===== config.mk =====
export PLATFORM = ihp-sg13g2
export DESIGN_NAME = pc_step_counter
export DESIGN_NICKNAME = d
export VERILOG_FILES = /design/src/rtl/pc_pkg.sv /design/src/rtl/pc_step_adder.sv /design/src/rtl/pc_step_counter.sv
export SDC_FILE = /design/constraint.sdc
export NUM_CORES = 1
export LEC_CHECK = 0
export BUFFER_PORTS_ARGS = -buffer_cell sg13g2_buf_2
export CAP_MARGIN = 40
export CELL_PAD_IN_SITES_DETAIL_PLACEMENT = 1
export CELL_PAD_IN_SITES_GLOBAL_PLACEMENT = 2
export CORE_MARGIN = 24
export CORE_UTILIZATION = 34
export CTS_BUF_LIST = sg13g2_buf_2
export DETAILED_ROUTE_END_ITERATION = 8
export PLACE_DENSITY_LB_ADDON = 0.25
export SLEW_MARGIN = 30
export SYNTH_ARGS = -nofsm -noshare
export SYNTH_HDL_FRONTEND = slang
export SYNTH_HIERARCHICAL = 1
export SYNTH_SLANG_ARGS = --single-unit

===== constraint.sdc =====
create_clock -name clk -period 7.6 [get_ports clk]
set_clock_uncertainty 0.2 [all_clocks]
set_input_delay 1.14 -clock clk [delete_from_list [all_inputs] [get_ports clk]]
set_output_delay 1.14 -clock clk [all_outputs]
set_load 0.01 [all_outputs]

===== src/rtl/pc_pkg.sv =====
// +----------------------------------------------------------------------+
// | pc_pkg : command encoding and default sizes for the PC step counter  |
// | Rev 1.0                                                              |
// +----------------------------------------------------------------------+
`default_nettype none

package pc_pkg;

    typedef enum logic [1:0] {
        CMD_HOLD    = 2'b00,
        CMD_INC     = 2'b01,
        CMD_ADD_OFF = 2'b10,
        CMD_LOAD    = 2'b11
    } pc_cmd_t;

    localparam int c_default_width = 32;
    localparam int c_default_step  = 1;

endpackage

`default_nettype wire


===== src/rtl/pc_step_adder.sv =====
// +----------------------------------------------------------------------+
// | pc_step_adder : WIDTH-bit adder with boundary-crossing detection     |
// | Optional macro PC_SATURATE_EN clamps the sum instead of wrapping.    |
// | Rev 1.0                                                              |
// +----------------------------------------------------------------------+
`default_nettype none

module pc_step_adder
    import pc_pkg::*;
#(
    parameter int WIDTH = c_default_width
) (
    input  logic [WIDTH-1:0] i_a,
    input  logic [WIDTH-1:0] i_b,
    input  logic             i_neg,
    output logic [WIDTH-1:0] o_sum,
    output logic             o_wrap
);

    logic [WIDTH:0] w_ext;
    logic           w_cross;

    assign w_ext = {1'b0, i_a} + {1'b0, i_b};

    // A negative operand in two's complement borrows exactly when there is no carry out.
    assign w_cross = i_neg ? ~w_ext[WIDTH] : w_ext[WIDTH];

`ifdef PC_SATURATE_EN
    assign o_sum = w_cross ? (i_neg ? {WIDTH{1'b0}} : {WIDTH{1'b1}}) : w_ext[WIDTH-1:0];
`else
    assign o_sum = w_ext[WIDTH-1:0];
`endif

    assign o_wrap = w_cross;

endmodule

`default_nettype wire


===== src/rtl/pc_step_counter.sv =====
// +----------------------------------------------------------------------+
// | pc_step_counter : registered program counter (hold/inc/offset/load)  |
// | Optional macro PC_SATURATE_EN: INC/ADD_OFF saturate instead of wrap. |
// | Rev 1.0                                                              |
// +----------------------------------------------------------------------+
`default_nettype none

module pc_step_counter
    import pc_pkg::*;
#(
    parameter int               WIDTH     = c_default_width,
    parameter int               STEP      = c_default_step,
    parameter logic [WIDTH-1:0] RESET_VAL = '0
) (
    input  logic             clk,
    input  logic             rst_n,
    input  logic [1:0]       cmd,
    input  logic [WIDTH-1:0] offset,
    input  logic [WIDTH-1:0] load_val,
    input  logic             stall,
    output logic [WIDTH-1:0] count,
    output logic [WIDTH-1:0] count_next,
    output logic             wrap,
    output logic             busy_ld
);

    localparam logic [WIDTH-1:0] c_step = WIDTH'(STEP);

    pc_cmd_t          w_cmd_eff;
    logic [WIDTH-1:0] w_add_b;
    logic             w_add_neg;
    logic [WIDTH-1:0] w_add_sum;
    logic             w_add_wrap;
    logic [WIDTH-1:0] w_next;
    logic             w_wrap;

    logic [WIDTH-1:0] r_count;
    logic             r_wrap;
    logic             r_busy_ld;

    assign w_cmd_eff = stall ? CMD_HOLD : pc_cmd_t'(cmd);
    assign w_add_b   = (w_cmd_eff == CMD_ADD_OFF) ? offset : c_step;
    assign w_add_neg = (w_cmd_eff == CMD_ADD_OFF) && offset[WIDTH-1];

    pc_step_adder #(
        .WIDTH (WIDTH)
    ) u_adder (
        .i_a    (r_count),
        .i_b    (w_add_b),
        .i_neg  (w_add_neg),
        .o_sum  (w_add_sum),
        .o_wrap (w_add_wrap)
    );

    always_comb begin
        w_next = r_count;
        w_wrap = 1'b0;
        case (w_cmd_eff)
            CMD_HOLD: begin
                w_next = r_count;
                w_wrap = 1'b0;
            end
            CMD_INC, CMD_ADD_OFF: begin
                w_next = w_add_sum;
                w_wrap = w_add_wrap;
            end
            CMD_LOAD: begin
                w_next = load_val;
                w_wrap = 1'b0;
            end
            default: begin
                w_next = r_count;
                w_wrap = 1'b0;
            end
        endcase
        // The preview must already show the reset value while reset is held.
        if (!rst_n) begin
            w_next = RESET_VAL;
            w_wrap = 1'b0;
        end
    end

    always_ff @(posedge clk) begin
        if (!rst_n) begin
            r_count   <= RESET_VAL;
            r_wrap    <= 1'b0;
            r_busy_ld <= 1'b0;
        end else begin
            r_count   <= w_next;
            r_wrap    <= w_wrap;
            r_busy_ld <= (w_cmd_eff == CMD_LOAD);
        end
    end

    assign count      = r_count;
    assign count_next = w_next;
    assign wrap       = r_wrap;
    assign busy_ld    = r_busy_ld;

endmodule

`default_nettype wire


==> results of run 1 <==
-- how the worst max path moves through the flow --
| stage | to | slack [ps] | depth (start not counted) |
|---|---|---|---|
| floorplan | count_next[31] | 2830 | 18 |
| global placement | count_next[31] | 2200 | 18 |
| detailed placement | count_next[31] | 1990 | 18 |
| CTS | count_next[31] | 1970 | 18 |
| global route | count_next[31] | 1630 | 18 |
| finish | count_next[31] | 2010 | 18 |
-- metal layers --
| metal | GRT usage [%] | vias up |
|---|---|---|
| Metal4 | 0 | 0 |
| Metal1 | - | 2445 |
| Metal3 | 11.8 | 71 |
| Metal2 | 21.3 | 2131 |
| Metal5 | 0 | - |
-- worst min-delay path: cells and delay by family (launching register included) --
kind,cells,cell delay [ps]
and+or+nand+nor,2,160
AOI/OAI and AO/OA,1,50
DFF,1,220
-- where the power goes --
group / internal (mW) / switching (mW)
Sequential: 0.251 / 0.00890
Clock: 0.0257 / 0.0500
Combinational: 0.0411 / 0.0554
Total: 0.318 / 0.114
-- logic make-up (layout without fill, tap and decap cells) --
logic type,count (synthesis),count (layout),synth area share [%]
other,1,34,0.102
XOR/XNOR,65,65,13.2
AND/OR/NAND/NOR,312,312,39.1
AO/OA/AOI/OAI,130,130,17.9
buffers and inverters,52,210,6.33
flip-flops,34,34,23.4
-- layout by cell type, fill, tap and decap left out, types with 3 or more instances in the layout --
cell type	instances
a21oi_1	35
nor2_1	27
xor2_1	24
nand2b_1	5
nor3_1	7
xnor2_1	41
and3_1	3
and2_1	79
dfrbpq_1	34
or2_1	5
tiehi	34
buf_1	38
a221oi_1	10
buf_2	143
nand2_1	27
a21o_1	7
nand3_1	144
o21ai_1	72
a22oi_1	5
inv_1	29
-- per-stage QoR --
step / cells / total power, mW / instance area (um2) / util [%] / hold slack, ps
after global placement: 770 / 0.360 / 8540 / 42.2 / 230
after detailed placement: 770 / 0.362 / 8540 / 42.2 / 252
after floorplan: 627 / 0.322 / 7370 / - / 228
after CTS: 785 / 0.439 / 8650 / 42.8 / 274
final: 785 / 0.433 / 8650 / 42.8 / 263
after global routing: 785 / 0.459 / 8650 / 42.8 / 302
-- flip-flops by register name, indices dropped and copies added, names as in the netlist --
signal and count:
wrap 1, busy_ld 1, count 32
-- final cells by class --
class,instances,share of cell area [%]
multi-input combinational,507,57.9
sequential,34,19.3
timing repair buffer,172,17.2
tie,34,2.85
inverter,23,1.45
clock buffer,9,0.944
clock inverter,6,0.378
-- synth_stat cells, types with 3 or more instances --
| cell | number | share of area (%) |
|---|---|---|
| nor3_1 | 7 | 0.89 |
| o21ai_1 | 72 | 9.2 |
| xnor2_1 | 41 | 8.3 |
| a22oi_1 | 5 | 0.76 |
| buf_1 | 16 | 1.6 |
| nand2b_1 | 5 | 0.64 |
| or2_1 | 5 | 0.64 |
| a221oi_1 | 10 | 2.0 |
| buf_8 | 6 | 2.0 |
| and3_1 | 3 | 0.53 |
| and2_1 | 79 | 10 |
| a21o_1 | 7 | 1.2 |
| a21oi_1 | 35 | 4.5 |
| nand3_1 | 144 | 18 |
| buf_2 | 6 | 0.76 |
| xor2_1 | 24 | 4.9 |
| inv_1 | 23 | 1.8 |
| nand2_1 | 27 | 2.7 |
| dfrbpq_1 | 34 | 23 |
| nor2_1 | 27 | 2.7 |
==> results.md, run 1 <==
- Main synth FF type: dfrbpq_1
- Drt wl/cell: 28.6 um
- Crit Path Class: input port to output pin
- Setup Buffers After CTS: 0
- R2r setup slk: 4930 ps
- Gpl congestion: 0.524
- R2R depth: 12
- Seq/Total Area, Yosys: 23.4%
- Pre-CTS WS: 1990 ps
- Synth Instances: 594
- CP max stage delay: 280 ps
- Max FO, Critical Path: 8
- Min-Delay Endpoint: count[18]
- Initial antenna violation count: 0
- Hold WC Path Type: register to register
- Pwr dens: ~50 mW/mm2
- Max Clk Rate: 179 MHz
- Layout Nets: 850
- R2R Path End: wrap
- Required time worst endpoint: 6260 ps
- Metal2 Wirelength: around 13 mm
- Metal3 Routed Length: between 9 and 10 mm
- Pin slew with the least headroom to its limit: 382 ps
- RSZ-0062 raised after global routing: false
- Max Root-Sink Buffers: 2
- Die X: 193 um
- Multi-input gate area in the final layout: 0.00501 mm2
- Cts bufs inserted: 9
- Resized Gates After CTS: 0
- Period minus WS final: 5590 ps
- Reg area: 0.00167 mm2
- Share of cells above drive strength 1: 19.2%
- Area grow syn2layout: 21.3%
- Critical path, cell by cell: buf_2 > nor2b_2 > nor2b_2 > buf_1 > and2_1 > xnor2_1 > nor2_1 > a221oi_1 > inv_1 > a221oi_1 > a221oi_1 > o21ai_1 > a221oi_1 > nor4_2 > xnor2_1 > nand3_1 > nand3_1 > buf_2
- Max-fanout violation count: 0
- Final setup fails: 0
- Tot GR Track Use: 8.03%
- Setup crit end kind: output pin
- CTS Root Cell: buf_2
- H-tree Lvls: 3
- Fill cells: around 1,600
- Leak: 678 nW
- Die Area: 0.0372 mm2
- Global-route wire length before repair: 33.8 mm
- Core Footprint: 0.0202 mm2
- Vias per cell: 5.92
- # IOs: 135
- WL Metal4: 393 um
- Pins Over Slew Limit: 0
- Tap cells: 0
- Antenna-violating nets left: 0
- GR Overflow Total: 0
- Worst rel slew slack: 84.7%
- Via Count: around 4,600
- Cell Rows: 37
- Register bit total from synthesis: 34
- Synth warnings: 4
- VDD IR max: 0.000747 V
- Post-DP HPWL: 19.3 mm
- Top delay family on crit path: simple AND/OR/NAND/NOR gates
- CTS tree: built
- Register clock-pin slew on the reported worst setup and hold paths: 70 ps
- Port Buffers: 134
- Hold path startpoint: count[18]
- Total of max-cap violations: 0
- Worst Slack Setup Final: between 2000 and 2500 ps
- CP startpoint kind: input port
- WP data arrival: 4250 ps
- Crit-path most repeated cell: a221oi_1
- Uppermost layer routed: Metal4
- Clock Latency Late Sink: 280 ps
- Total negative slack: 0 ps
- # clock sinks: 34
- WP buf/inv: 4
- Die Ht: between 150 and 200 um
- R2R Path Start: count[7]
- DRC viols: 0
- Vias in the first global route: 4,791
- Distinct cell type count after synthesis: 32
- WL final: 22.5 mm
- Syn_area_per_cell: 12.0 um2
- Post-cts hold buffer count: 0
- Crit path from: stall
- Diodes inserted: 0
- Initial core utilization: 35.3%
- DR iter-0 viols: 210
- Synth Cell Area: 0.00713 mm2
- Drt first pass iters: 4
- Hold path depth: 3
- Period utilisation layout: 73.5%
- Largest net degree at the start of global routing: 9
- CP max-delay cell: nor2b_2
- Final Hold Fails: 0
- Status: complete, no violations
Power figures use the tool's default switching activity.
==> run 2: changes to the inputs <==
--- a/config.mk
+++ b/config.mk
@@ -10,7 +10,7 @@
 export CELL_PAD_IN_SITES_DETAIL_PLACEMENT = 1
 export CELL_PAD_IN_SITES_GLOBAL_PLACEMENT = 2
 export CORE_MARGIN = 24
-export CORE_UTILIZATION = 34
+export CORE_UTILIZATION = 29
 export CTS_BUF_LIST = sg13g2_buf_2
 export DETAILED_ROUTE_END_ITERATION = 8
 export PLACE_DENSITY_LB_ADDON = 0.25
==> constraint.sdc (replaced) <==
create_clock -name clk -period 4.85 [get_ports clk]
set_clock_uncertainty 0.2 [all_clocks]
set_input_delay 0.7275 -clock clk [delete_from_list [all_inputs] [get_ports clk]]
set_output_delay 0.7275 -clock clk [all_outputs]
set_load 0.01 [all_outputs]
==> run 2 against run 1 <==
Against the previous run:
- combinational power up 57%
- clock power up 66%
- flip-flop and latch count unchanged
- sequential share of layout area down 0.092 points
- global-route usage down 0.61 points
- cell area up 0.48%
- register-to-register slack worse by 2500 ps
- routed wire length up 2.8%
- power up 59%
- first-iteration DRC count down 0.48%
- critical endpoint unchanged
- largest power group unchanged
- highest routed layer unchanged
==> results.md, run 2 (same netlist as run 1, synthesis figures left out) <==
- Antenna-violating nets left: 0
- Top Usage Layer GRT: Metal2
- Fin cells: 789
- Initial antenna violation count: 0
- WP data arrival: 3500 ps
- DRC viols: 0
- CTS tree: built
- Die X: 205 um
- Vias per cell: about 5.9
- Tot GR Track Use: under 10%
- Worst rel slew slack: about 83%
- Cells after DPL: a little under 800
- Min-Delay Endpoint: count[18]
- CP startpoint kind: input port
- Post-DP HPWL: 19.6 mm
- Max FO, Critical Path: 8
- CTS Root Cell: buf_2
- Layout Nets: 854
- Fill cells: 1,892
- Die Ht: slightly above 200 um
- Area grow syn2layout: 21.9%
- GR Overflow Total: 0
- Hold path depth: 3
- Total negative slack: 0 ps
- Max Clk Rate: ~230 MHz
- R2r setup slk: around 2400 ps
- Pwr dens: roughly 79 mW/mm2
- H-tree Lvls: 3
- VDD IR max: roughly 0.0012 V
- Metal2 Use GR: 19.3%
- Total power: 0.687 mW
- WL final: 23.1 mm
- Final Hold Fails: 0
- Critical path, cell by cell: buf_2 > nor2b_2 > nor2b_2 > buf_1 > nand2b_1 > a22oi_1 > nor2_1 > o21ai_1 > a221oi_1 > nor4_2 > o21ai_1 > a22oi_1 > a221oi_1 > nor4_2 > xnor2_1 > nand3_1 > nand3_1 > buf_2
- Metal3 usage: approximately 11%
- Status: complete, no violations
- Cell Rows: 40
- Setup crit end kind: output pin
- Tap cells: 0
- Period minus WS final: 4420 ps
- Share of cells above drive strength 1: 19.4%
- Clock Latency Late Sink: 310 ps
- Register clock-pin slew on the reported worst setup and hold paths: 80 ps
- Util after Layout: 36.7%
- Final setup fails: 0
- Post-cts hold buffer count: 0
- Global-route wire length before repair: 35.3 mm
- Required time worst endpoint: 3920 ps
- # IOs: approximately 140
- Most frequent cells in the layout: nand3_1, buf_2, and2_1, o21ai_1
- Pins Over Slew Limit: 0
- Drt wl/cell: about 30 um
- GR Metal4 Demand/Resource: 0%
- Hold path startpoint: count[18]
- Max-fanout violation count: 0
- R2R depth: 12
- Period utilisation layout: 91.2%
- Total of max-cap violations: 0
- Hold WC Path Type: register to register
- Drt first pass iters: 4
- Leak: 888 nW
- Diodes inserted: 0
- Max Root-Sink Buffers: 2
- CP max-delay cell: nor4_2
- Largest net degree at the start of global routing: 9
- DR iter-0 viols: 209
- R2R Path Start: count[14]
- RSZ-0062 raised after global routing: false
- Crit Path Class: input port to output pin
- Vias in the first global route: roughly 5,000
- Gpl congestion: 0.546
- Via Count: 4,653
- Max reg flops: 32
- CP max stage delay: 240 ps
- Die Area: 0.0420 mm2
- Cts bufs inserted: 9
- # clock sinks: 34
- Port Buffers: roughly 130
- R2R Path End: count[31]
- Pin slew with the least headroom to its limit: between 400 and 500 ps
- Core Footprint: between 0.02 and 0.025 mm2
- Initial core utilization: 30.1%
==> run 2: area by class of cell <==
class | instances | area [um2] | share of cell area (%)
Multi-Input combinational cell | 507 | 5020 | 57.7
Clock inverter | 6 | 32.7 | 0.376
Timing Repair Buffer | 176 | 1520 | 17.5
Sequential cell | 34 | 1670 | 19.2
Tie cell | 34 | 247 | 2.84
Clock buffer | 9 | 81.6 | 0.939
Inverter | 23 | 125 | 1.44
==> run 2: what timing repair did <==
item                                    4_1_cts  5_1_grt
endpoints found under the setup margin        0        2
setup buffers                                 0        1
gates resized for setup                       0        1
==> run 2: worst max path at each step <==
stage	start	end	slack, ps	cells past startpoint
floorplan	stall	count_next[31]	900	18
global placement	cmd[1]	count_next[31]	370	18
detailed placement	cmd[1]	count_next[31]	170	18
CTS	cmd[1]	count_next[31]	140	18
global route	cmd[1]	count_next[31]	90	18
finish	cmd[1]	count_next[31]	430	18
==> run 2: power by group <==
group	switching [mW]	internal [mW]	total (mW)
Clock	0.0864	0.0402	0.127
Sequential	0.0145	0.394	0.408
Combinational	0.0865	0.0650	0.152
==> run 2: per-stage QoR <==
step / hold slack [ps] / worst slack (ps) / area (um2)
after floorplan: 228 / 904 / 7370
after global placement: 236 / 366 / 8560
after detailed placement: 245 / 170 / 8560
after CTS: 270 / 144 / 8670
after global routing: 306 / 93.2 / 8690
final: 264 / 425 / 8690
==> run 2: worst max-delay path, delay by kind of cell <==
kind	cells	cell delay (ps)
AND/OR/NAND/NOR	8	1280
AO/OA/AOI/OAI	6	1000
buffers and inverters	3	350
XOR/XNOR	1	130
==> run 2: layer usage <==
layer   part of all wire [%]  wire length, um
Metal5                     0                0
Metal4                   1.7              385
Metal3                    42             9810
Metal2                    56            12900
==> run 3: changes to the inputs <==
--- a/config.mk
+++ b/config.mk
@@ -5,7 +5,7 @@
 export SDC_FILE = /design/constraint.sdc
 export NUM_CORES = 1
 export LEC_CHECK = 0
-export BUFFER_PORTS_ARGS = -buffer_cell sg13g2_buf_2
+export BUFFER_PORTS_ARGS = -buffer_cell sg13g2_buf_4
 export CAP_MARGIN = 40
 export CELL_PAD_IN_SITES_DETAIL_PLACEMENT = 1
 export CELL_PAD_IN_SITES_GLOBAL_PLACEMENT = 2
==> run 3 against run 2 <==
Against the previous run:
- non-clock buffer count fell by 2
- utilization up 3.0 points
- combinational power grew 15%
- critical path type unchanged
- sequential share of layout area shrank 1.5 points
- fmax hardly changed
- clock-buffer cell count did not move
==> results.md, run 3 (same netlist as run 1, synthesis figures left out) <==
- Total of max-cap violations: 0
- CTS Root Cell: buf_2
- Cts bufs inserted: 9
- Leak: ~870 nW
- # IOs: ~140
- Total negative slack: 0 ps
- Max reg flops: 32
- VDD IR max: 0.00197 V
- # clock sinks: 34
- Pin slew with the least headroom to its limit: roughly 340 ps
- Most frequent cells in the layout: nand3_1, buf_4, and2_1, o21ai_1, xnor2_1
- Setup crit end kind: output pin
- Global-route wire length before repair: 35.1 mm
- Port Buffers: 134
- Core Footprint: about 0.024 mm2
- Tap cells: 0
- Die X: 205 um
- Largest net degree at the start of global routing: 9
- Antenna-violating nets left: 0
- Pwr dens: 75.2 mW/mm2
- Area grow syn2layout: 31.9%
- Post-DP Area: 0.00927 mm2
- Max Clk Rate: 226 MHz
- GR Overflow Total: 0
- Cell Rows: 40
- Final setup fails: 0
- Tot GR Track Use: ~7.4%
- Die Ht: 205 um
- Max Root-Sink Buffers: 2
- H-tree Lvls: 3
- Worst rel slew slack: between 80 and 90%
- DRC viols: 0
- Initial core utilization: between 30 and 40%
- Metal3 Routed Length: between 9 and 10 mm
- Post-DP HPWL: 19.5 mm
- Layout Nets: between 800 and 900
- Metal2 Wirelength: 12.9 mm
- Max-fanout violation count: 0
- Drt first pass iters: 4
- DR iter-0 viols: 244
- Gpl congestion: 0.552
- Via Count: 4,586
- Share of cells above drive strength 1: around a fifth
- Period minus WS final: between 4000 and 5000 ps
- Crit path from: cmd[1]
- Commonest non-fill, non-tap cell in the layout: nand3_1
- Diodes inserted: 0
- RSZ-0062 raised after global routing: false
- WL final: roughly 23 mm
- Pins Over Slew Limit: 0
- Register clock-pin slew on the reported worst setup and hold paths: 60 ps
- Vias in the first global route: 5,027
- Vias per cell: 5.83
- Crit Path Class: input port to output pin
- CTS tree: built
- WL Metal4: around 220 um
- Final Hold Fails: 0
- Hold path startpoint: count[27]
- Max FO, Critical Path: 8
- Cell area after layout: 0.00941 mm2
- Clock Latency Late Sink: 290 ps
- R2R Path Start: count[14]
- Drt wl/cell: 29.2 um
- Required time worst endpoint: 3920 ps
- Status: complete, no violations
- Initial antenna violation count: 0
- Die Area: 0.0420 mm2
- CP startpoint kind: input port
- Hold WC Path Type: register to register
- Period utilisation layout: 91.2%
- WP data arrival: 3500 ps
run 3: cell count changes in the layout (fill, tap and decap cells not counted), sizes merged:
cell / previous run / this run
buf: 185 / 183
run 3: area by class of cell:
cell class / count / area [um2]
repair buffers: 174 / 2240
clock buffers: 9 / 81.6
multi-input cells: 507 / 5020
flip-flops and latches: 34 / 1670
fillers: 1807 / 14300
inverters: 23 / 125
clock inverters: 6 / 32.7
tie cells: 34 / 247
run 3: per-layer routing:
| layer | share of wire, % | GRT usage, % | up-vias |
|---|---|---|---|
| Metal2 | 56 | 18.8 | 2102 |
| Metal4 | 0.96 | 0 | 3 |
| Metal1 | - | - | 2443 |
| Metal5 | 0.026 | 0 | - |
| Metal3 | 43 | 11.4 | 38 |
run 3: worst paths after layout:
kind	endpoint	slack [ps]	cells past startpoint
worst max-delay path	count_next[30]	420	19
worst min-delay path	count[27]	280	3
worst max register to register	count[30]	2390	12
worst min register to register	count[27]	280	3
run 3: critical path, cell delays in order:
cell and delay (ps):
buf_4 70, nor2b_2 170, nor2b_2 190, buf_2 150, buf_1 170, and2_1 220, nor3_1 80, o21ai_1 160
a221oi_1 150, or2_2 160, a221oi_1 260, o21ai_1 230, a22oi_1 180, or2_1 110, a21oi_1 70, xnor2_1 100
nand3_1 110, nand3_1 80, buf_4 110
run 3: metrics by stage:
| stage | total power, mW | cells | hold slack [ps] | setup slack [ps] | utilization, % |
|---|---|---|---|---|---|
| after detailed placement | 0.594 | 771 | 254 | 193 | 39.2 |
| after CTS | 0.719 | 786 | 275 | 188 | 39.7 |
| after floorplan | 0.504 | 627 | 228 | 904 | - |
| after global placement | 0.591 | 771 | 245 | 363 | 39.2 |
| after global routing | 0.749 | 787 | 320 | 71.0 | 39.8 |
| final | 0.707 | 787 | 276 | 425 | 39.8 |
run 3: report_power, final:
part,switching [mW],total (mW),internal [mW]
Clock,0.0830,0.124,0.0403
Combinational,0.0875,0.175,0.0876
Sequential,0.0145,0.408,0.394
Total,0.185,0.707,0.522
run 3: repair_timing:
item	CTS	global route
resized for setup	0	2
setup buffers	0	1
setup endpoints to repair	0	3
hold buffers	0	0
